This run uses the IHP SG13G2 PDK with a modified .lib file. The gates' delay, capacitance and power values were changed, so the results differ from those of the original IHP SG13G2. The other PDK files (.lef, .gds, wire RC) are unchanged.

==> config.mk <==
export PLATFORM = ihp-sg13g2
export DESIGN_NAME = spi_slave_rx
export DESIGN_NICKNAME = d
export VERILOG_FILES = /design/src/rtl/spi_slave_rx.sv
export SDC_FILE = /design/constraint.sdc
export NUM_CORES = 1
export LEC_CHECK = 0
export ABC_CLOCK_PERIOD_IN_PS = 3900
export BUFFER_PORTS_ARGS = -buffer_cell sg13g2_buf_1
export CORE_MARGIN = 20
export CORE_UTILIZATION = 55
export CTS_CLUSTER_DIAMETER = 80
export DETAILED_ROUTE_END_ITERATION = 6
export GPL_TIMING_DRIVEN = 0
export LIB_FILES = /design/modified/sg13g2_stdcell_typ_1p20V_25C.lib
export PLACE_DENSITY = 0.81
export SYNTH_ARGS = -nofsm -noshare
export SYNTH_HDL_FRONTEND = slang
export SYNTH_SLANG_ARGS = --single-unit
==> constraint.sdc <==
create_clock -name clk -period 3.9 [get_ports clk]
set_clock_uncertainty 0.05 [all_clocks]
set_input_delay 0.195 -clock clk [delete_from_list [all_inputs] [get_ports clk]]
set_output_delay 0.195 -clock clk [all_outputs]
set_load 0.1 [all_outputs]
==> src/rtl/spi_slave_rx.sv <==
`timescale 1ns/1ps
// spi_slave_rx: oversampling SPI receiver. Synchronizes sclk/sync/mosi into
// the clk domain, frames MSB-first words on sync and queues completed words
// in a small FIFO presented with a valid/ready handshake.
module spi_slave_rx #(
  parameter int WORD_BITS  = 16,
  parameter int FIFO_DEPTH = 4
) (
  input  logic                 clk,
  input  logic                 rst,
  input  logic                 sclk,
  input  logic                 sync,
  input  logic                 mosi,
  input  logic                 rx_ready,
  output logic [WORD_BITS-1:0] rx_data,
  output logic                 rx_valid,
  output logic                 rx_busy,
  output logic                 frame_err,
  output logic                 overflow
);

  localparam int CW = $clog2(WORD_BITS + 1);
  localparam int AW = $clog2(FIFO_DEPTH);

  typedef enum logic {
    ST_IDLE,
    ST_SHIFT
  } state_t;

  // Synchronizers; the sclk chain has a third stage for edge detection
  logic [2:0]           r_sclk_sync;
  logic [1:0]           r_sync_sync;
  logic [1:0]           r_mosi_sync;

  // Framing state
  state_t               r_state;
  logic [CW-1:0]        r_count;
  logic [WORD_BITS-2:0] r_shreg;
  logic                 r_busy;
  logic                 r_frame_err;

  // FIFO storage and pointers (one extra wrap bit each)
  logic [WORD_BITS-1:0] r_mem [FIFO_DEPTH];
  logic [AW:0]          r_wptr;
  logic [AW:0]          r_rptr;
  logic                 r_overflow;

  logic                 w_rise;
  logic                 w_sync;
  logic                 w_mosi;
  logic [WORD_BITS-1:0] w_word;
  logic                 w_push;
  logic                 w_empty;
  logic                 w_full;
  logic                 w_pop;
  logic                 w_wr;

  assign w_rise = r_sclk_sync[1] & ~r_sclk_sync[2];
  assign w_sync = r_sync_sync[1];
  assign w_mosi = r_mosi_sync[1];
  assign w_word = {r_shreg, w_mosi};

  // The only shift that completes a word is the one arriving at count WORD_BITS-1
  assign w_push = w_rise & ~w_sync & (r_state == ST_SHIFT) &
                  (r_count == CW'(WORD_BITS - 1));

  assign w_empty = (r_wptr == r_rptr);
  assign w_full  = (r_wptr[AW] != r_rptr[AW]) &&
                   (r_wptr[AW-1:0] == r_rptr[AW-1:0]);
  assign w_pop   = ~w_empty & rx_ready;
  // A pop in the same cycle frees the slot, so a push into a full FIFO survives
  assign w_wr    = w_push & (~w_full | w_pop);

  // Two-flop synchronizers plus the sclk edge-detect stage
  always_ff @(posedge clk or posedge rst) begin
    if (rst) begin
      r_sclk_sync <= '0;
      r_sync_sync <= '0;
      r_mosi_sync <= '0;
    end else begin
      r_sclk_sync <= {r_sclk_sync[1:0], sclk};
      r_sync_sync <= {r_sync_sync[0], sync};
      r_mosi_sync <= {r_mosi_sync[0], mosi};
    end
  end

  // Framing FSM: bit counting, shifting and the frame error pulse
  always_ff @(posedge clk or posedge rst) begin
    if (rst) begin
      r_state     <= ST_IDLE;
      r_count     <= '0;
      r_shreg     <= '0;
      r_busy      <= 1'b0;
      r_frame_err <= 1'b0;
    end else begin
      r_frame_err <= 1'b0;
      if (w_rise) begin
        case (r_state)
          ST_IDLE: begin
            if (w_sync) begin
              r_state <= ST_SHIFT;
              r_count <= '0;
              r_busy  <= 1'b1;
            end
          end
          ST_SHIFT: begin
            if (w_sync) begin
              if (r_count != '0) begin
                r_frame_err <= 1'b1;
              end
              r_count <= '0;
            end else begin
              r_shreg <= w_word[WORD_BITS-2:0];
              if (r_count == CW'(WORD_BITS - 1)) begin
                r_count <= '0;
                r_state <= ST_IDLE;
                r_busy  <= 1'b0;
              end else begin
                r_count <= r_count + CW'(1);
              end
            end
          end
          default: begin
            r_state <= ST_IDLE;
            r_busy  <= 1'b0;
          end
        endcase
      end
    end
  end

  // Word FIFO: push from the framer, pop on valid & ready, flag dropped words
  always_ff @(posedge clk or posedge rst) begin
    if (rst) begin
      for (int unsigned i = 0; i < FIFO_DEPTH; i++) begin
        r_mem[i] <= '0;
      end
      r_wptr     <= '0;
      r_rptr     <= '0;
      r_overflow <= 1'b0;
    end else begin
      r_overflow <= w_push & w_full & ~w_pop;
      if (w_wr) begin
        r_mem[r_wptr[AW-1:0]] <= w_word;
        r_wptr                <= r_wptr + 1'b1;
      end
      if (w_pop) begin
        r_rptr <= r_rptr + 1'b1;
      end
    end
  end

  assign rx_data   = r_mem[r_rptr[AW-1:0]];
  assign rx_valid  = ~w_empty;
  assign rx_busy   = r_busy;
  assign frame_err = r_frame_err;
  assign overflow  = r_overflow;

endmodule

==> ihp-sg13g2_excerpts/config.mk <==
# From ihp-sg13g2/config.mk (excerpt)
# A value set with ?= is a default, which the design's own settings replace.
export DONT_USE_CELLS += \
sg13g2_lgcp_1 \
sg13g2_sighold \
sg13g2_slgcp_1 \
sg13g2_dfrbp_2
export CORE_MARGIN ?= 17.5
export PLACE_DENSITY ?= 0.65
export MIN_ROUTING_LAYER    ?= Metal2
export MAX_ROUTING_LAYER    ?= Metal5
==> ihp-sg13g2_excerpts/tech.lef <==
# From ihp-sg13g2/lef/sg13g2_tech.lef (excerpt)
LAYER Metal2
  TYPE ROUTING ;
  DIRECTION VERTICAL ;
  PITCH 0.48 ;
  WIDTH 0.20 ;
END Metal2
LAYER Metal3
  TYPE ROUTING ;
  DIRECTION HORIZONTAL ;
  PITCH 0.42 ;
  WIDTH 0.20 ;
END Metal3
LAYER Metal4
  TYPE ROUTING ;
  DIRECTION VERTICAL ;
  PITCH 0.48 ;
  WIDTH 0.20 ;
END Metal4
LAYER Metal5
  TYPE ROUTING ;
  DIRECTION HORIZONTAL ;
  PITCH 0.42 ;
  WIDTH 0.20 ;
END Metal5
# From ihp-sg13g2/lef/sg13g2_stdcell.lef (excerpt)
SITE CoreSite
  CLASS CORE ;
  SIZE 0.48 BY 3.78 ;
END CoreSite
==> ihp-sg13g2_excerpts/setRC.tcl <==
# From ihp-sg13g2/setRC.tcl (excerpt)
# kohm/um and pF/um, for estimates until the routed wires are extracted.
set_layer_rc -layer Metal2 -resistance 2.53519E-03 -capacitance 1.69121E-04
set_layer_rc -layer Metal3 -resistance 1.54329E-03 -capacitance 1.82832E-04
set_layer_rc -layer Metal4 -resistance 6.31424E-04 -capacitance 1.66454E-04
set_layer_rc -layer Metal5 -resistance 6.84051E-04 -capacitance 8.57431E-05
set_wire_rc -signal -resistance 2.07259E-03 -capacitance 1.73072E-04
set_wire_rc -clock -resistance 2.48603E-03 -capacitance 1.44812E-04
==> ihp-sg13g2_excerpts/modified/cells.lib <==
/* Modified .lib (not the original IHP SG13G2 values) */
/* An excerpt, not the whole library; the values are the modified ones that the flow read. Cells:
   for some kinds of gate, the type with the most total area after synthesis of the first run. It
   also covers part of the worst setup path after layout of the first run. Delay tables are given
   for some arcs of that path, cut to the rows and columns near its slews and loads. Of an arc's
   conditions, only those that set its delay on the path are kept. The other tables are samples, cut
   to their first index points. Other cells, attributes and tables are omitted. */
/* /design/modified/sg13g2_stdcell_typ_1p20V_25C.lib (modified) */
library (sg13g2_stdcell_typ_1p20V_25C) {
  delay_model : table_lookup;
  capacitive_load_unit (1,pf);
  leakage_power_unit : "1pW";
  time_unit : "1ns";
  voltage_unit : "1V";
  nom_voltage : 1.2;
  power_lut_template (POWER_7x7ds1) {
    variable_1 : input_transition_time;
    variable_2 : total_output_net_capacitance;
  }
  lu_table_template (TIMING_DELAY_7x7ds1) {
    variable_1 : input_net_transition;
    variable_2 : total_output_net_capacitance;
  }
  power_lut_template (passive_POWER_7x1ds1) {
    variable_1 : input_transition_time;
  }
  cell (sg13g2_a21oi_1) {
    area : 9.072;
    cell_leakage_power : 60.6728;
    pin (Y) {
      direction : "output";
      function : "!((A1*A2)+B1)";
      timing () {
        related_pin : "A1";
        timing_sense : negative_unate;
        timing_type : combinational;
        cell_rise (TIMING_DELAY_7x7ds1) {
          index_1 ("0.0186, 0.0966, 0.174");
          index_2 ("0.001, 0.0234");
          values ( \
            "0.0398737, 0.151898", \
            "0.0617506, 0.179488", \
            "0.0737261, 0.202684" \
          );
        }
      }
    }
    pin (A1) {
      direction : "input";
      capacitance : 0.0029235;
      rise_capacitance : 0.00289634;
      fall_capacitance : 0.00295066;
    }
    pin (A2) {
      direction : "input";
      capacitance : 0.00295801;
      rise_capacitance : 0.00300295;
      fall_capacitance : 0.00291307;
    }
    pin (B1) {
      direction : "input";
      capacitance : 0.00279194;
      rise_capacitance : 0.00286034;
      fall_capacitance : 0.00272356;
    }
  }
  cell (sg13g2_and4_1) {
    area : 14.5152;
    cell_leakage_power : 66.84;
    pin (X) {
      direction : "output";
      function : "(A*B*C*D)";
      timing () {
        related_pin : "A";
        timing_sense : positive_unate;
        timing_type : combinational;
        cell_rise (TIMING_DELAY_7x7ds1) {
          index_1 ("0.0186, 0.0966");
          index_2 ("0.001, 0.0234, 0.039");
          values ( \
            "0.0830616, 0.143555, 0.176819", \
            "0.105018, 0.166011, 0.199217" \
          );
        }
      }
    }
    pin (A) {
      direction : "input";
      capacitance : 0.00218019;
      rise_capacitance : 0.00216789;
      fall_capacitance : 0.00219249;
    }
    pin (B) {
      direction : "input";
      capacitance : 0.00229613;
      rise_capacitance : 0.00232784;
      fall_capacitance : 0.00226441;
    }
    pin (C) {
      direction : "input";
      capacitance : 0.00229189;
      rise_capacitance : 0.00233217;
      fall_capacitance : 0.00225162;
    }
    pin (D) {
      direction : "input";
      capacitance : 0.00229922;
      rise_capacitance : 0.00234818;
      fall_capacitance : 0.00225025;
    }
  }
  cell (sg13g2_buf_1) {
    area : 7.2576;
    pin (X) {
      direction : "output";
      function : "A";
      timing () {
        related_pin : "A";
        timing_sense : positive_unate;
        timing_type : combinational;
        cell_rise (TIMING_DELAY_7x7ds1) {
          index_1 ("0.0186, 0.0966");
          index_2 ("0.0648, 0.108, 0.18");
          values ( \
            "0.196196, 0.298324, 0.468535", \
            "0.224986, 0.32727, 0.4974" \
          );
        }
        cell_fall (TIMING_DELAY_7x7ds1) {
          index_1 ("0.0186, 0.0966");
          index_2 ("0.0648, 0.108, 0.18");
          values ( \
            "0.170143, 0.251724, 0.387467", \
            "0.199346, 0.280938, 0.417874" \
          );
        }
      }
    }
    pin (A) {
      direction : "input";
      capacitance : 0.00242183;
      rise_capacitance : 0.00245322;
      fall_capacitance : 0.00239043;
    }
  }
  cell (sg13g2_buf_2) {
    area : 9.072;
    pin (X) {
      direction : "output";
      function : "A";
      timing () {
        related_pin : "A";
        timing_sense : positive_unate;
        timing_type : combinational;
        cell_rise (TIMING_DELAY_7x7ds1) {
          index_1 ("0.0186, 0.0966, 0.174, 0.3294, 0.6408");
          index_2 ("0.001, 0.0468, 0.078");
          values ( \
            "0.0476581, 0.107272, 0.144472", \
            "0.0794821, 0.140015, 0.177174", \
            "0.100073, 0.161865, 0.199081", \
            "0.129873, 0.195259, 0.23187", \
            "0.170796, 0.244587, 0.280813" \
          );
        }
      }
    }
    pin (A) {
      direction : "input";
      capacitance : 0.00280261;
      rise_capacitance : 0.00284941;
      fall_capacitance : 0.00275581;
    }
  }
  cell (sg13g2_buf_8) {
    area : 23.5872;
    cell_leakage_power : 318.637;
    pin (X) {
      direction : "output";
      function : "A";
    }
    pin (A) {
      direction : "input";
      capacitance : 0.00916538;
      rise_capacitance : 0.00931847;
      fall_capacitance : 0.00901231;
    }
  }
  cell (sg13g2_dfrbpq_1) {
    area : 48.9888;
    cell_leakage_power : 296.099;
    pin (Q) {
      direction : "output";
      function : "IQ";
      timing () {
        related_pin : "CLK";
        timing_sense : non_unate;
        timing_type : rising_edge;
        cell_rise (TIMING_DELAY_7x7ds1) {
          index_1 ("0.0186, 0.0966");
          index_2 ("0.001, 0.0234");
          values ( \
            "0.131302, 0.186107", \
            "0.162862, 0.21815" \
          );
        }
      }
    }
    pin (CLK) {
      direction : "input";
      capacitance : 0.00227114;
      rise_capacitance : 0.00243487;
      fall_capacitance : 0.00208012;
      internal_power () {
        rise_power (passive_POWER_7x1ds1) {
          index_1 ("0.0186, 0.0966");
          values ( \
            "0.0192214, 0.0185493" \
          );
        }
      }
    }
    pin (D) {
      direction : "input";
      capacitance : 0.00116409;
      rise_capacitance : 0.00115581;
      fall_capacitance : 0.00117237;
    }
    pin (RESET_B) {
      direction : "input";
      capacitance : 0.00417106;
      rise_capacitance : 0.0041792;
      fall_capacitance : 0.00416427;
    }
    ff (IQ,IQN) {
      clear : "RESET_B'";
      clocked_on : "CLK";
      next_state : "D";
    }
  }
  cell (sg13g2_inv_1) {
    area : 5.4432;
    cell_leakage_power : 27.0914;
    pin (Y) {
      direction : "output";
      function : "!(A)";
      timing () {
        related_pin : "A";
        timing_sense : negative_unate;
        timing_type : combinational;
        cell_rise (TIMING_DELAY_7x7ds1) {
          index_1 ("0.0186, 0.0966");
          index_2 ("0.001, 0.0234");
          values ( \
            "0.0205647, 0.0848969", \
            "0.0398334, 0.127379" \
          );
        }
      }
    }
    pin (A) {
      direction : "input";
      capacitance : 0.00318287;
      rise_capacitance : 0.00324031;
      fall_capacitance : 0.00312544;
    }
  }
  cell (sg13g2_mux2_1) {
    area : 18.144;
    cell_leakage_power : 137.95;
    pin (X) {
      direction : "output";
      function : "(!S*A0)+(S*A1)";
      internal_power () {
        related_pin : "S";
        rise_power (POWER_7x7ds1) {
          index_1 ("0.0186, 0.0966");
          index_2 ("0.001, 0.0234, 0.039");
          values ( \
            "0.0115275, 0.0120109, 0.0120458", \
            "0.0114115, 0.0118703, 0.0119445" \
          );
        }
      }
    }
    pin (A0) {
      direction : "input";
      capacitance : 0.00311422;
      rise_capacitance : 0.00316177;
      fall_capacitance : 0.00306665;
    }
    pin (A1) {
      direction : "input";
      capacitance : 0.00323076;
      rise_capacitance : 0.00327813;
      fall_capacitance : 0.0031834;
    }
    pin (S) {
      direction : "input";
      capacitance : 0.00565635;
      rise_capacitance : 0.00570818;
      fall_capacitance : 0.00560451;
    }
  }
  cell (sg13g2_mux4_1) {
    area : 38.1024;
    pin (X) {
      direction : "output";
      function : "(A0*(!S0*!S1))+(A1*(S0*!S1))+(A2*(!S0*S1))+(A3*(S0*S1))";
      timing () {
        related_pin : "S0";
        timing_sense : negative_unate;
        timing_type : combinational;
        when : "(A2 * !A3 * S1)";
        cell_fall (TIMING_DELAY_7x7ds1) {
          index_1 ("0.174, 0.3294, 0.6408");
          index_2 ("0.001, 0.0234, 0.039");
          values ( \
            "0.244104, 0.319976, 0.357478", \
            "0.279037, 0.35473, 0.39208", \
            "0.331227, 0.407171, 0.444397" \
          );
        }
      }
    }
    pin (A0) {
      direction : "input";
      capacitance : 0.00311629;
      rise_capacitance : 0.00316499;
      fall_capacitance : 0.00306759;
    }
    pin (A1) {
      direction : "input";
      capacitance : 0.00309091;
      rise_capacitance : 0.00313662;
      fall_capacitance : 0.00304521;
    }
    pin (A2) {
      direction : "input";
      capacitance : 0.00311478;
      rise_capacitance : 0.00316154;
      fall_capacitance : 0.00306802;
    }
    pin (A3) {
      direction : "input";
      capacitance : 0.00318395;
      rise_capacitance : 0.0032294;
      fall_capacitance : 0.00313849;
    }
    pin (S0) {
      direction : "input";
      capacitance : 0.00923863;
      rise_capacitance : 0.0110103;
      fall_capacitance : 0.00746693;
    }
    pin (S1) {
      direction : "input";
      capacitance : 0.00562022;
      rise_capacitance : 0.0056821;
      fall_capacitance : 0.00555834;
    }
  }
  cell (sg13g2_nand4_1) {
    area : 10.8864;
    cell_leakage_power : 36.6287;
    pin (Y) {
      direction : "output";
      function : "!(A*B*C*D)";
      timing () {
        related_pin : "A";
        timing_sense : negative_unate;
        timing_type : combinational;
        cell_rise (TIMING_DELAY_7x7ds1) {
          index_1 ("0.0186, 0.0966");
          index_2 ("0.001, 0.0234, 0.039");
          values ( \
            "0.0253466, 0.0843997, 0.12461", \
            "0.0488485, 0.124618, 0.166042" \
          );
        }
      }
    }
    pin (A) {
      direction : "input";
      capacitance : 0.00241167;
      rise_capacitance : 0.00243807;
      fall_capacitance : 0.00238525;
    }
    pin (B) {
      direction : "input";
      capacitance : 0.00252869;
      rise_capacitance : 0.00260986;
      fall_capacitance : 0.0024475;
    }
    pin (C) {
      direction : "input";
      capacitance : 0.00254442;
      rise_capacitance : 0.00263627;
      fall_capacitance : 0.00245256;
    }
    pin (D) {
      direction : "input";
      capacitance : 0.00251945;
      rise_capacitance : 0.00262187;
      fall_capacitance : 0.00241703;
    }
  }
  cell (sg13g2_nor2b_1) {
    area : 9.072;
    cell_leakage_power : 80.76;
    pin (Y) {
      direction : "output";
      function : "!(A+!B_N)";
      timing () {
        related_pin : "A";
        timing_sense : negative_unate;
        timing_type : combinational;
        cell_rise (TIMING_DELAY_7x7ds1) {
          index_1 ("0.0186, 0.0966");
          index_2 ("0.001, 0.0234");
          values ( \
            "0.0254318, 0.121023", \
            "0.041943, 0.146419" \
          );
        }
      }
    }
    pin (A) {
      direction : "input";
      capacitance : 0.00309889;
      rise_capacitance : 0.00317722;
      fall_capacitance : 0.00302055;
    }
    pin (B_N) {
      direction : "input";
      capacitance : 0.00240189;
      rise_capacitance : 0.0024339;
      fall_capacitance : 0.00236988;
    }
  }
  cell (sg13g2_o21ai_1) {
    area : 9.072;
    cell_leakage_power : 60.7872;
    pin (Y) {
      direction : "output";
      function : "!((A1+A2)*B1)";
      timing () {
        related_pin : "A1";
        timing_sense : negative_unate;
        timing_type : combinational;
        cell_rise (TIMING_DELAY_7x7ds1) {
          index_1 ("0.0186, 0.0966");
          index_2 ("0.001, 0.0234");
          values ( \
            "0.0721888, 0.241517", \
            "0.102976, 0.276515" \
          );
        }
      }
    }
    pin (A1) {
      direction : "input";
      capacitance : 0.00394471;
      rise_capacitance : 0.00405309;
      fall_capacitance : 0.00383634;
    }
    pin (A2) {
      direction : "input";
      capacitance : 0.0039085;
      rise_capacitance : 0.00412722;
      fall_capacitance : 0.00368978;
    }
    pin (B1) {
      direction : "input";
      capacitance : 0.00375527;
      rise_capacitance : 0.00386056;
      fall_capacitance : 0.00364998;
    }
  }
  cell (sg13g2_or2_1) {
    area : 9.072;
    cell_leakage_power : 66.6391;
    pin (X) {
      direction : "output";
      function : "(A+B)";
      timing () {
        related_pin : "A";
        timing_sense : positive_unate;
        timing_type : combinational;
        cell_rise (TIMING_DELAY_7x7ds1) {
          index_1 ("0.0186, 0.0966");
          index_2 ("0.001, 0.0234, 0.039");
          values ( \
            "0.0580577, 0.126011, 0.170747", \
            "0.0963363, 0.164829, 0.209619" \
          );
        }
      }
    }
    pin (A) {
      direction : "input";
      capacitance : 0.00291312;
      rise_capacitance : 0.00290197;
      fall_capacitance : 0.00292426;
    }
    pin (B) {
      direction : "input";
      capacitance : 0.0027106;
      rise_capacitance : 0.00277177;
      fall_capacitance : 0.00264942;
    }
  }
  cell (sg13g2_xnor2_1) {
    area : 14.5152;
    cell_leakage_power : 91.5405;
    pin (Y) {
      direction : "output";
      function : "!(A^B)";
      timing () {
        related_pin : "A";
        timing_sense : non_unate;
        timing_type : combinational;
        cell_rise (TIMING_DELAY_7x7ds1) {
          index_1 ("0.0186, 0.0966");
          index_2 ("0.001, 0.0234");
          values ( \
            "0.0571159, 0.195736", \
            "0.0860347, 0.229512" \
          );
        }
      }
      internal_power () {
        related_pin : "B";
        rise_power (POWER_7x7ds1) {
          index_1 ("0.0186, 0.0966, 0.174");
          index_2 ("0.001, 0.0234, 0.039");
          values ( \
            "0.0093865, 0.00934749, 0.00913453", \
            "0.00898861, 0.00917464, 0.00912944", \
            "0.0089952, 0.00919109, 0.0091262" \
          );
        }
      }
    }
    pin (A) {
      direction : "input";
      capacitance : 0.00640884;
      rise_capacitance : 0.00644668;
      fall_capacitance : 0.006371;
    }
    pin (B) {
      direction : "input";
      capacitance : 0.00580067;
      rise_capacitance : 0.00582496;
      fall_capacitance : 0.00577639;
    }
  }
}
The following results are with the modified .lib, not the original.
Cells and area after synthesis of the first run, for the excerpt's cell types
cells by type
  cell                           count  total area (um^2)
  dfrbpq_1                       101    4947.9
  mux2_1                         79     1433.4
  mux4_1                         16     609.6
  xnor2_1                        8      116.1
  o21ai_1                        11     99.8
  buf_8                          4      94.3
  nand4_1                        8      87.1
  a21oi_1                        5      45.4
  buf_2                          4      36.3
  nor2b_1                        4      36.3
  inv_1                          5      27.2
  and4_1                         1      14.5
  buf_1                          2      14.5
  or2_1                          1      9.1
  types not in the excerpt (12)  30     373.8
  total                          279    7945.3

Worst setup path after layout of the first run, arc by arc
Extracted parasitics: loads include the wires, and delays are computed at the effective capacitance, not at the whole load.

start of the path
  path kind = reg-to-output
  clock arrival at the launching flip-flop = 0.2842 ns

arcs
  cell      timing arc  transitions   input wire delay (ns)  input transition (ns)  output load (pF)  arc delay (ns)  output arrival (ns)
  dfrbpq_1  CLK to Q    rise to rise  0.0000                 0.0289                 0.0116            0.1612          0.4455
  buf_2     A to X      rise to rise  0.0001                 0.0470                 0.0368            0.1056          0.5512
  buf_1     A to X      rise to rise  0.0001                 0.0716                 0.0904            0.2749          0.8262
  buf_2     A to X      rise to rise  0.0006                 0.3152                 0.0372            0.1782          1.0050
  buf_1     A to X      rise to rise  0.0002                 0.0771                 0.1121            0.3287          1.3339
  mux4_1    S0 to X     rise to fall  0.0011                 0.3886                 0.0087            0.3148          1.6498
  buf_1     A to X      fall to fall  0.0001                 0.0571                 0.1031            0.2554          1.9054

at the end point
  arrival time = 1.9073 ns
  required time = 3.6550 ns
  setup slack = 1.7477 ns

The following results are with the modified .lib, not the original.
==> out/results.ini, run 1 <==
[worst_hold_path]
hold_class=input pin to register
holdCritStartpoint=rx_ready
whs_endpoint=r_rptr[0]$_DFFE_PP0P_
holdPathStages=3

[pwr]
p_sw_uw=367
power_frac_seq=0.739
combPwrFrac=0.075
ir_drop_v=0.00294
power_density_nw_per_um2=396
p_leak_nw=157
internal_power_mw=3.14
switching_share=0.105
clkPwrFrac=0.187

[layout]
antenna_cells=0
multi_input_area_sq_um=2660
layout.nets=363
area_growth_pct=11.7
fillCellCount=618
layout-drive-gt1-share=0.0902
seq_area_sq_um=4950

[logic_synthesis]
ys_seq_area_frac=0.623
synthCells=279
ys_types=26
synth_area_sq_um=7950
syn-num-nets=285
synth.yosys.warnings=1
synth-seq-cells=101
syn_avg_cell_area_sq_um=28.5

[clocking]
clk_pin_slew_ns=0.03
cts_setup_buffers=0
htree_num_levels=4
cts_resized=0
numCtsBuffers=17
cts_root_buf=buf_4
hold_buffers=3
clock-sinks=101
clockBufferDepth=2
clock_latency_ns=0.29
cts_tree=done

[run_status]
run_status=finished, violations left
violations=max-fanout violations

[place]
pre_cts_ws_ns=2.04
hpwl_mm=8.03
place.gp.congestion=0.473
portBuffers=25

[worst_setup_path]
r2r_cells=11
critPathMaxFanout=8
path_class=register to output port
crit_path_start_kind=register
crit_start=r_rptr[0]$_DFFE_PP0P_
critPathCaptureType=output port
critical_path_arrival_ns=1.91
r2r-end=r_mem[61]$_DFFE_PP0P_
r2r_slack_ns=2.22
worstReg2RegStart=r_sclk_sync[2]$_DFF_PP0_
worst_ep_required_time_ns=3.65

[timing]
fin_ws_ns=1.75
relSlewSlack=0.845
slew_violations=0
fin_crit_ns=2.15
drv_fanout=1
post-route-period-util=0.552
worstMarginPinSlew_ns=0.389
max_freq_mhz=465
setup_tns_ns=0
rsz0062_at_grt=false
setup-violations-final=0
hold_viol=0
fin_hold_ws_ns=0.0577

[grt]
grt_max_degree=17
track_usage=0.0631
antenna_found_initial=0
grt_pass1_vias=2710
grt_pass1_wl_mm=18.4
overflow=0

[drt]
highest_layer=Metal4
drtAntennaViolNets=0
firstDrtPassIters=4
drt-metal2-wl_mm=6.38
wl_per_cell_um=31.0
vias=2477
drt_drc_violations_left=0
metal4WireLength_um=48
wl_metal3_mm=4.90
first_iter_violations=101
vias_per_cell=6.77
wirelength_mm=11.3

[floorplanning]
placementRows=31
start_util=0.565
nWellTaps=0
io_pins=26
dieWidth_um=160
core_area_sq_um=14100
die-area_sq_um=25700
die_h_um=160

[job]
drv_cap=0

[logic make-up (layout without fill, tap and decap cells)]
| logic type | after synthesis | after routing | share of synthesized area |
|---|---|---|---|
| flops | 101 | 101 | 0.623 |
| mux | 95 | 95 | 0.257 |
| simple gates | 36 | 36 | 0.0432 |
| buf+inv | 22 | 109 | 0.0422 |
| compound gates | 16 | 16 | 0.0183 |
| xor+xnor | 9 | 9 | 0.0164 |
[synthesized netlist by cell type]
cell type    n  share of area
dfrbpq_1   101           0.62
mux2_1      79           0.18
mux4_1      16          0.077
o21ai_1     11          0.013
nand4_1      8          0.011
xnor2_1      8          0.015
nand2_1      6         0.0055
a21oi_1      5         0.0057
buf_4        5         0.0091
inv_1        5         0.0034
buf_2        4         0.0046
buf_8        4          0.012
nand3_1      4         0.0046
nor2_1       4         0.0037
nor2b_1      4         0.0046
buf_1        2         0.0018
buf_16       2          0.011
nor3_1       2         0.0023
nor4_1       2         0.0027
and2_1       1         0.0011
and4_1       1         0.0018
nand2b_1     1         0.0011
nand3b_1     1         0.0016
nor3_2       1         0.0021
or2_1        1         0.0011
xor2_1       1         0.0018
[critical path, stage by stage (launching register included)]
cell and delay [ns]:
dfrbpq_1 0.16, buf_2 0.11, buf_1 0.27, buf_2 0.18
buf_1 0.33, mux4_1 0.31, buf_1 0.26
[power by group through the flow]
stage               Combinational (mW)  Sequential [mW]  Clock [mW]
CTS                              0.264             2.59       0.665
finish                           0.262             2.59       0.656
global placement                 0.248             2.62           0
detailed placement               0.261             2.61           0
global route                     0.274             2.60       0.701
floorplan                        0.222             2.61           0
[per-stage QoR]
| step | instance area, sq um | instances | total power, mW | util |
|---|---|---|---|---|
| 2_1_floorplan | 7950 | 279 | 2.83 | - |
| 3_3_place_gp | 8130 | 304 | 2.87 | 0.578 |
| 3_5_place_dp | 8350 | 335 | 2.88 | 0.594 |
| 4_1_cts | 8870 | 366 | 3.52 | 0.631 |
| 5_1_grt | 8870 | 366 | 3.57 | 0.631 |
| 6_report | 8870 | 366 | 3.51 | 0.631 |
[layer usage]
| layer | up-vias | track usage |
|---|---|---|
| Metal4 | 0 | 0 |
| Metal2 | 1172 | 0.163 |
| Metal3 | 18 | 0.0974 |
| Metal1 | 1287 | - |
| Metal5 | - | 0 |
[cell type report]
type                            instances  share of cell area
Sequential cell                       101               0.558
Multi-Input combinational cell        156               0.300
Clock buffer                           28              0.0532
Timing Repair Buffer                   59              0.0513
Buffer                                 17              0.0348
Inverter                                5             0.00307
[how the worst max path moves through the flow]
stage | end | slack (ns) | cells past startpoint
floorplan | frame_err$_DFF_PP0_ | 2.09 | 1
global placement | r_mem[25]$_DFFE_PP0P_ | 1.49 | 2
detailed placement | rx_data[6] | 2.04 | 6
CTS | rx_data[6] | 1.73 | 6
global route | rx_data[6] | 1.64 | 6
finish | rx_data[6] | 1.75 | 6
[cell usage in the layout, fill, tap and decap left out]
| master | instances |
|---|---|
| mux4_1 | 16 |
| nor3_2 | 1 |
| mux2_1 | 79 |
| buf_2 | 4 |
| nor4_1 | 2 |
| nor2_1 | 4 |
| buf_16 | 2 |
| and2_1 | 1 |
| dfrbpq_1 | 101 |
| nand4_1 | 8 |
| nand3b_1 | 1 |
| xnor2_1 | 8 |
| nand2b_1 | 1 |
| a21oi_1 | 5 |
| o21ai_1 | 11 |
| buf_8 | 20 |
| or2_1 | 1 |
| and4_1 | 1 |
| buf_1 | 69 |
| dlygate4sd3_1 | 3 |
| inv_1 | 5 |
| nor3_1 | 2 |
| nand3_1 | 4 |
| nand2_1 | 6 |
| xor2_1 | 1 |
| nor2b_1 | 4 |
| buf_4 | 6 |
[state kept, by name, indices dropped and copies added, names as in the netlist]
| signal | cells |
|---|---|
| r_mem | 64 |
| r_shreg | 15 |
| r_count | 5 |
| r_rptr | 3 |
| r_sclk_sync | 3 |
| r_wptr | 3 |
| r_mosi_sync | 2 |
| r_sync_sync | 2 |
| frame_err | 1 |
| overflow | 1 |
| r_state | 1 |
| rx_busy | 1 |
Power figures use the tool's default switching activity.
==> run 2, diff against run 1 <==
- ABC_CLOCK_PERIOD_IN_PS: 3900 -> 2100
- clock period: 3.9 -> 2.1 ns (I/O delays scaled with it)
The following results are with the modified .lib, not the original.
==> run 2 against run 1 <==
  * Total power up 86%
  * The run still ends with max-fanout violations unresolved
  * Sequential share of layout area decreased by 0.11 points
  * Count of clock-buffer cells in the layout is the same
  * Global-route usage unchanged
  * Combinational power up 86%
  * Clock power increased by 86%
  * Worst hold slack improved by 0.052 ns
  * Cell count grew 0.27%
  * Core utilization grew 0.13 points
  * Via count down 0.36%
  * Largest cell class unchanged
  * Sequential cell count unchanged
  * First-iteration DRC count is 29% higher
==> out/results.ini, run 2 (synthesis gave the netlist of run 1 again) <==
[worst_setup_path]
slowest_delay_ns=0.28  ; -0.05 ns
crit_path_start_kind=register
critical_path_arrival_ns=1.75  ; -0.16 ns
crit_top_cell=buf_2
cpMaxStageDelayCell=buf_1
critPathCaptureType=output port
path_delay_family=buffers and inverters
path_class=register to output port
worst_ep_required_time_ns=1.95  ; -1.70 ns
critPathMaxFanout=8  ; unchanged
critPathBufInv=5  ; unchanged
worstPathCellList=buf_2 > buf_1 > buf_2 > buf_2 > mux4_1 > buf_1

[clocking]
clockBufferDepth=2  ; unchanged
htree_num_levels=4  ; unchanged
clk_pin_slew_ns=0.03  ; about the same
numCtsBuffers=17  ; unchanged
cts_root_buf=buf_4
cts_tree=done
clock_latency_ns=0.29  ; about the same
clock-sinks=101  ; unchanged

[layout]
largest_reg_flops=64  ; unchanged
final_common_cell=dfrbpq_1
regMostFlops=r_mem
antenna_cells=0  ; unchanged
final_cell_mix=dfrbpq_1 (101), mux2_1 (79), buf_1 (68)
area_growth_pct=11.9
layout-drive-gt1-share=0.0926  ; +0.00248
final_util=0.632  ; +0.00129
layout.nets=364  ; +0.28%
largestRegisters=r_mem x64, r_shreg x15, r_count x5

[floorplanning]
core_area_sq_um=14100  ; unchanged
die_h_um=160  ; unchanged
start_util=0.565  ; unchanged
nWellTaps=0  ; unchanged
dieWidth_um=160  ; unchanged
io_pins=26  ; unchanged
placementRows=31  ; unchanged
die-area_sq_um=25700  ; unchanged

[grt]
grt_max_degree=17  ; unchanged
overflow=0  ; unchanged
grt_pass1_wl_mm=18.4  ; about the same
antenna_found_initial=0  ; unchanged
track_usage=0.0631  ; unchanged
grt_pass1_vias=2713  ; +0.11%

[place]
pre_cts_ws_ns=0.328  ; -1.71 ns
place.gp.congestion=0.473  ; unchanged
portBuffers=25  ; unchanged
hpwl_mm=8.03  ; unchanged

[timing]
fin_hold_ws_ns=0.110  ; +0.0522 ns
setup_tns_ns=0  ; unchanged
worstMarginPinSlew_ns=0.369  ; -0.0197 ns
rsz0062_at_grt=false
max_freq_mhz=525
hold_viol=0  ; unchanged
setup-violations-final=0  ; unchanged
fin_crit_ns=1.90
fin_ws_ns=0.196  ; -1.55 ns
drv_fanout=1  ; unchanged
slew_violations=0  ; unchanged
post-route-period-util=0.907
relSlewSlack=0.853  ; +0.00786

[drt]
first_iter_violations=130  ; +29%
drt-metal2-wl_mm=6.39  ; +0.16%
drtAntennaViolNets=0  ; unchanged
wl_metal3_mm=4.90  ; -0.10%
wirelength_mm=11.3  ; unchanged
wl_per_cell_um=30.9  ; -0.27%
highest_layer=Metal4
drt_drc_violations_left=0  ; unchanged
vias_per_cell=6.72  ; -0.63%
firstDrtPassIters=4  ; unchanged
metal4WireLength_um=42  ; -13%
vias=2468  ; -0.36%

[pwr]
ir_drop_v=0.00545  ; +86%
power_density_nw_per_um2=733  ; +85%
p_leak_nw=157  ; -0.12%

[run_status]
run_status=finished, violations left
violations=max-fanout violations

[job]
drv_cap=0  ; unchanged

[worst_hold_path]
hold_class=register to register

run 2: changes by cell type in the layout (fill, tap and decap cells not counted):
| cell | change |
|---|---|
| buf_1 | -1 |
| buf_2 | +1 |
| dlygate4sd3_1 | +1 |
run 2: what timing repair did:
action	4_1_cts	5_1_grt
hold endpoints to repair	6	0
resized for setup	0	1
hold buffers	4	0
setup buffers	0	0
setup endpoints to repair	0	7
run 2: metal layers:
layer | global-route usage | vias up
Metal5 | 0 | -
Metal4 | 0 | 0
Metal3 | 0.0974 | 13
Metal2 | 0.163 | 1168
Metal1 | - | 1287
run 2: per-stage QoR:
| stage | power, mW | instance area, sq um | instances |
|---|---|---|---|
| 2_1_floorplan | 5.26 | 7950 | 279 |
| 3_5_place_dp | 5.34 | 8350 | 335 |
| 5_1_grt | 6.63 | 8890 | 367 |
| 3_3_place_gp | 5.33 | 8130 | 304 |
| 4_1_cts | 6.54 | 8890 | 367 |
| 6_report | 6.52 | 8890 | 367 |
run 2: report_power, final:
group	switching (mW)	total, mW	internal (mW)
Combinational	0.164	0.488	0.324
Clock	0.434	1.22	0.782
Sequential	0.0828	4.82	4.73
run 2: layout make-up:
class / count / area [sq um]
fill: 616 / 5170
sequential: 101 / 4950
multi-input combinational: 156 / 2660
timing repair buffer: 60 / 474
clock buffer: 28 / 472
buffer: 17 / 308
inverter: 5 / 27.2
run 2: final timing paths:
| kind | start | to | slack, ns | cells past startpoint |
|---|---|---|---|---|
| max | r_rptr[0]$_DFFE_PP0P_ | rx_data[6] | 0.20 | 6 |
| min | r_sync_sync[0]$_DFF_PP0_ | r_sync_sync[1]$_DFF_PP0_ | 0.11 | 0 |
| min reg2reg | r_sync_sync[0]$_DFF_PP0_ | r_sync_sync[1]$_DFF_PP0_ | 0.11 | 0 |
| min in group asynchronous | rst | frame_err$_DFF_PP0_ | 0.16 | 3 |
| max in group asynchronous | rst | r_mem[1]$_DFFE_PP0P_ | 1.35 | 6 |
| max reg2reg | r_sclk_sync[2]$_DFF_PP0_ | r_mem[61]$_DFFE_PP0P_ | 0.41 | 11 |
run 2: worst reg2reg max path, delay by kind of cell, from the launching register on:
kind,cells,stage delay [ns]
multiplexers,1,0.18
AND/OR/NAND/NOR,3,0.36
buffers and inverters,7,0.87
flip-flops,1,0.15
==> run 3, diff against run 2 <==
==> constraint.sdc (replaced) <==
create_clock -name clk -period 2.1 [get_ports clk]
set_clock_uncertainty 0.05 [all_clocks]
set_input_delay 0.525 -clock clk [delete_from_list [all_inputs] [get_ports clk]]
set_output_delay 0.525 -clock clk [all_outputs]
set_load 0.1 [all_outputs]
The following results are with the modified .lib, not the original.
==> run 3 against run 2 <==
  * The flow still finishes with violations (max-fanout violations)
  * Via count up 1.0%
  * Critical path depth unchanged
  * Sequential cell count unchanged
  * Cell count down 1.1%
  * Count of clock-buffer cells in the layout unchanged
  * Core utilization down 0.25 points
  * Non-clock buffer count down 4
  * Fmax down 5.1%
  * Critical path type unchanged
  * Largest power group unchanged
==> out/results.ini, run 3 (synthesis gave the netlist of run 1 again) <==
[grt]
grt_max_degree=17  ; unchanged
grt_pass1_vias=2752  ; +1.4%
grt_pass1_wl_mm=19.2  ; +4.4%
track_usage=0.0661  ; +0.00303
overflow=0  ; unchanged
antenna_found_initial=0  ; unchanged

[timing]
slew_violations=0  ; unchanged
setup_tns_ns=0  ; unchanged
setup-violations-final=0  ; unchanged
worstMarginPinSlew_ns=0.379  ; +0.00988 ns
max_freq_mhz=499  ; -5.1%
relSlewSlack=0.849  ; -0.00394
drv_fanout=1  ; unchanged
rsz0062_at_grt=false
post-route-period-util=0.955  ; +0.0484
fin_crit_ns=2.01  ; +0.102 ns
hold_viol=0  ; unchanged

[layout]
regMostFlops=r_mem
layout-drive-gt1-share=0.124  ; +0.0313
largest_reg_flops=64  ; unchanged
multi_input_area_sq_um=2660  ; unchanged
area_growth_pct=11.5
largestRegisters=r_mem x64, r_shreg x15, r_count x5
final_common_cell=dfrbpq_1
antenna_cells=0  ; unchanged
seq_area_sq_um=4950  ; unchanged
layout.nets=360  ; -1.1%
final_util=0.630  ; -0.00245
fillCellCount=637  ; +3.4%
final_cell_mix=dfrbpq_1 (101), mux2_1 (79), buf_1 (58)

[pwr]
power_density_nw_per_um2=737  ; +0.45%
internal_power_mw=5.84  ; about the same
clkPwrFrac=0.187  ; about the same
combPwrFrac=0.075  ; about the same
finalPower_mw=6.52  ; about the same
power_frac_seq=0.738  ; about the same
switching_share=0.105  ; +0.000641
ir_drop_v=0.0119  ; +120%
p_sw_uw=686  ; +0.68%
p_leak_nw=156  ; -0.18%

[clocking]
hold_buffers=0  ; -4
cts_setup_buffers=0  ; unchanged
clock-sinks=101  ; unchanged
clk_pin_slew_ns=0.03  ; about the same
clock_latency_ns=0.29  ; about the same
cts_root_buf=buf_4
cts_resized=11  ; +11
numCtsBuffers=17  ; unchanged
htree_num_levels=4  ; unchanged
cts_tree=done
clockBufferDepth=2  ; unchanged

[drt]
metal4WireLength_um=122  ; +190%
vias=2493  ; +1.0%
wl_metal3_mm=5.28  ; +7.8%
drt-metal2-wl_mm=6.21  ; -2.8%
wl_per_cell_um=32.0  ; +3.6%
wirelength_mm=11.6  ; +2.5%
drt_drc_violations_left=0  ; unchanged
first_iter_violations=145  ; +12%
firstDrtPassIters=4  ; unchanged
vias_per_cell=6.87  ; +2.1%
drtAntennaViolNets=0  ; unchanged

[floorplanning]
core_area_sq_um=14100  ; unchanged
die-area_sq_um=25700  ; unchanged
io_pins=26  ; unchanged
die_h_um=160  ; unchanged
start_util=0.565  ; unchanged
nWellTaps=0  ; unchanged
placementRows=31  ; unchanged
dieWidth_um=160  ; unchanged

[worst_setup_path]
crit_top_cell=buf_2
path_delay_family=buffers and inverters
crit_start=r_rptr[0]$_DFFE_PP0P_
worstPathCellList=buf_2 > buf_4 > buf_2 > buf_4 > mux4_1 > buf_2
cpMaxStageDelayCell=mux4_1
critPathMaxFanout=8  ; unchanged
critPathCaptureType=output port
slowest_delay_ns=0.25  ; -0.03 ns
path_class=register to output port
worstReg2RegStart=r_sclk_sync[2]$_DFF_PP0_
worst_ep_required_time_ns=1.52  ; -0.43 ns
critPathBufInv=5  ; unchanged
critical_path_arrival_ns=1.43  ; -0.32 ns
crit_path_start_kind=register

[run_status]
run_status=finished, violations left
violations=max-fanout violations

[place]
place.gp.congestion=0.479  ; +1.4%
portBuffers=25  ; unchanged
hpwl_mm=8.38  ; +4.3%

[job]
drv_cap=0  ; unchanged

[worst_hold_path]
hold_class=register to register
holdCritStartpoint=r_sclk_sync[0]$_DFF_PP0_

==> run 3: cell types whose count changed in the layout (fill, tap and decap cells not counted), sizes merged <==
cell / change
dlygate4sd3: -4
==> run 3: final timing paths <==
kind,depth (start not counted),end,slack (ns)
min reg2reg,0,r_sclk_sync[1]$_DFF_PP0_,0.11
max reg2reg,11,r_mem[60]$_DFFE_PP0P_,0.47
min,0,r_sclk_sync[1]$_DFF_PP0_,0.11
max,6,rx_data[6],0.09
max in group asynchronous,6,r_mem[36]$_DFFE_PP0P_,0.95
min in group asynchronous,3,r_shreg[14]$_DFFE_PP0P_,0.53
==> run 3: metal layers <==
| layer | GRT usage | up-vias | part of all wire |
|---|---|---|---|
| Metal5 | 0 | - | 0 |
| Metal4 | 0.000706 | 0 | 0.011 |
| Metal3 | 0.105 | 33 | 0.45 |
| Metal2 | 0.166 | 1178 | 0.53 |
| Metal1 | - | 1282 | - |
==> run 3: area by class of cell <==
| cell class | instances | share of cell area |
|---|---|---|
| multi-input combinational | 156 | 0.301 |
| clock buffer | 28 | 0.0533 |
| timing repair buffer | 56 | 0.0494 |
| sequential | 101 | 0.559 |
| inverter | 5 | 0.00328 |
| buffer | 17 | 0.0348 |
==> run 3: per-stage QoR <==
step / area [sq um] / instances / hold WS [ns] / setup slack [ns]
final: 8860 / 363 / 0.110 / 0.0942
after CTS: 8850 / 363 / 0.110 / 0.0225
after detailed placement: 8350 / 335 / 0.103 / -0.127
after global placement: 8130 / 304 / 0.104 / 0.291
after global routing: 8860 / 363 / 0.115 / 0.0291
after floorplan: 7950 / 279 / 0.103 / 0.501
==> run 3: power by group through the flow <==
| stage | clock [mW] | sequential, mW | combinational [mW] |
|---|---|---|---|
| final | 1.22 | 4.81 | 0.492 |
| after global routing | 1.30 | 4.82 | 0.515 |
| after CTS | 1.23 | 4.81 | 0.492 |
| after detailed placement | 0 | 4.85 | 0.488 |
| after global placement | 0 | 4.85 | 0.460 |
| after floorplan | 0 | 4.83 | 0.412 |
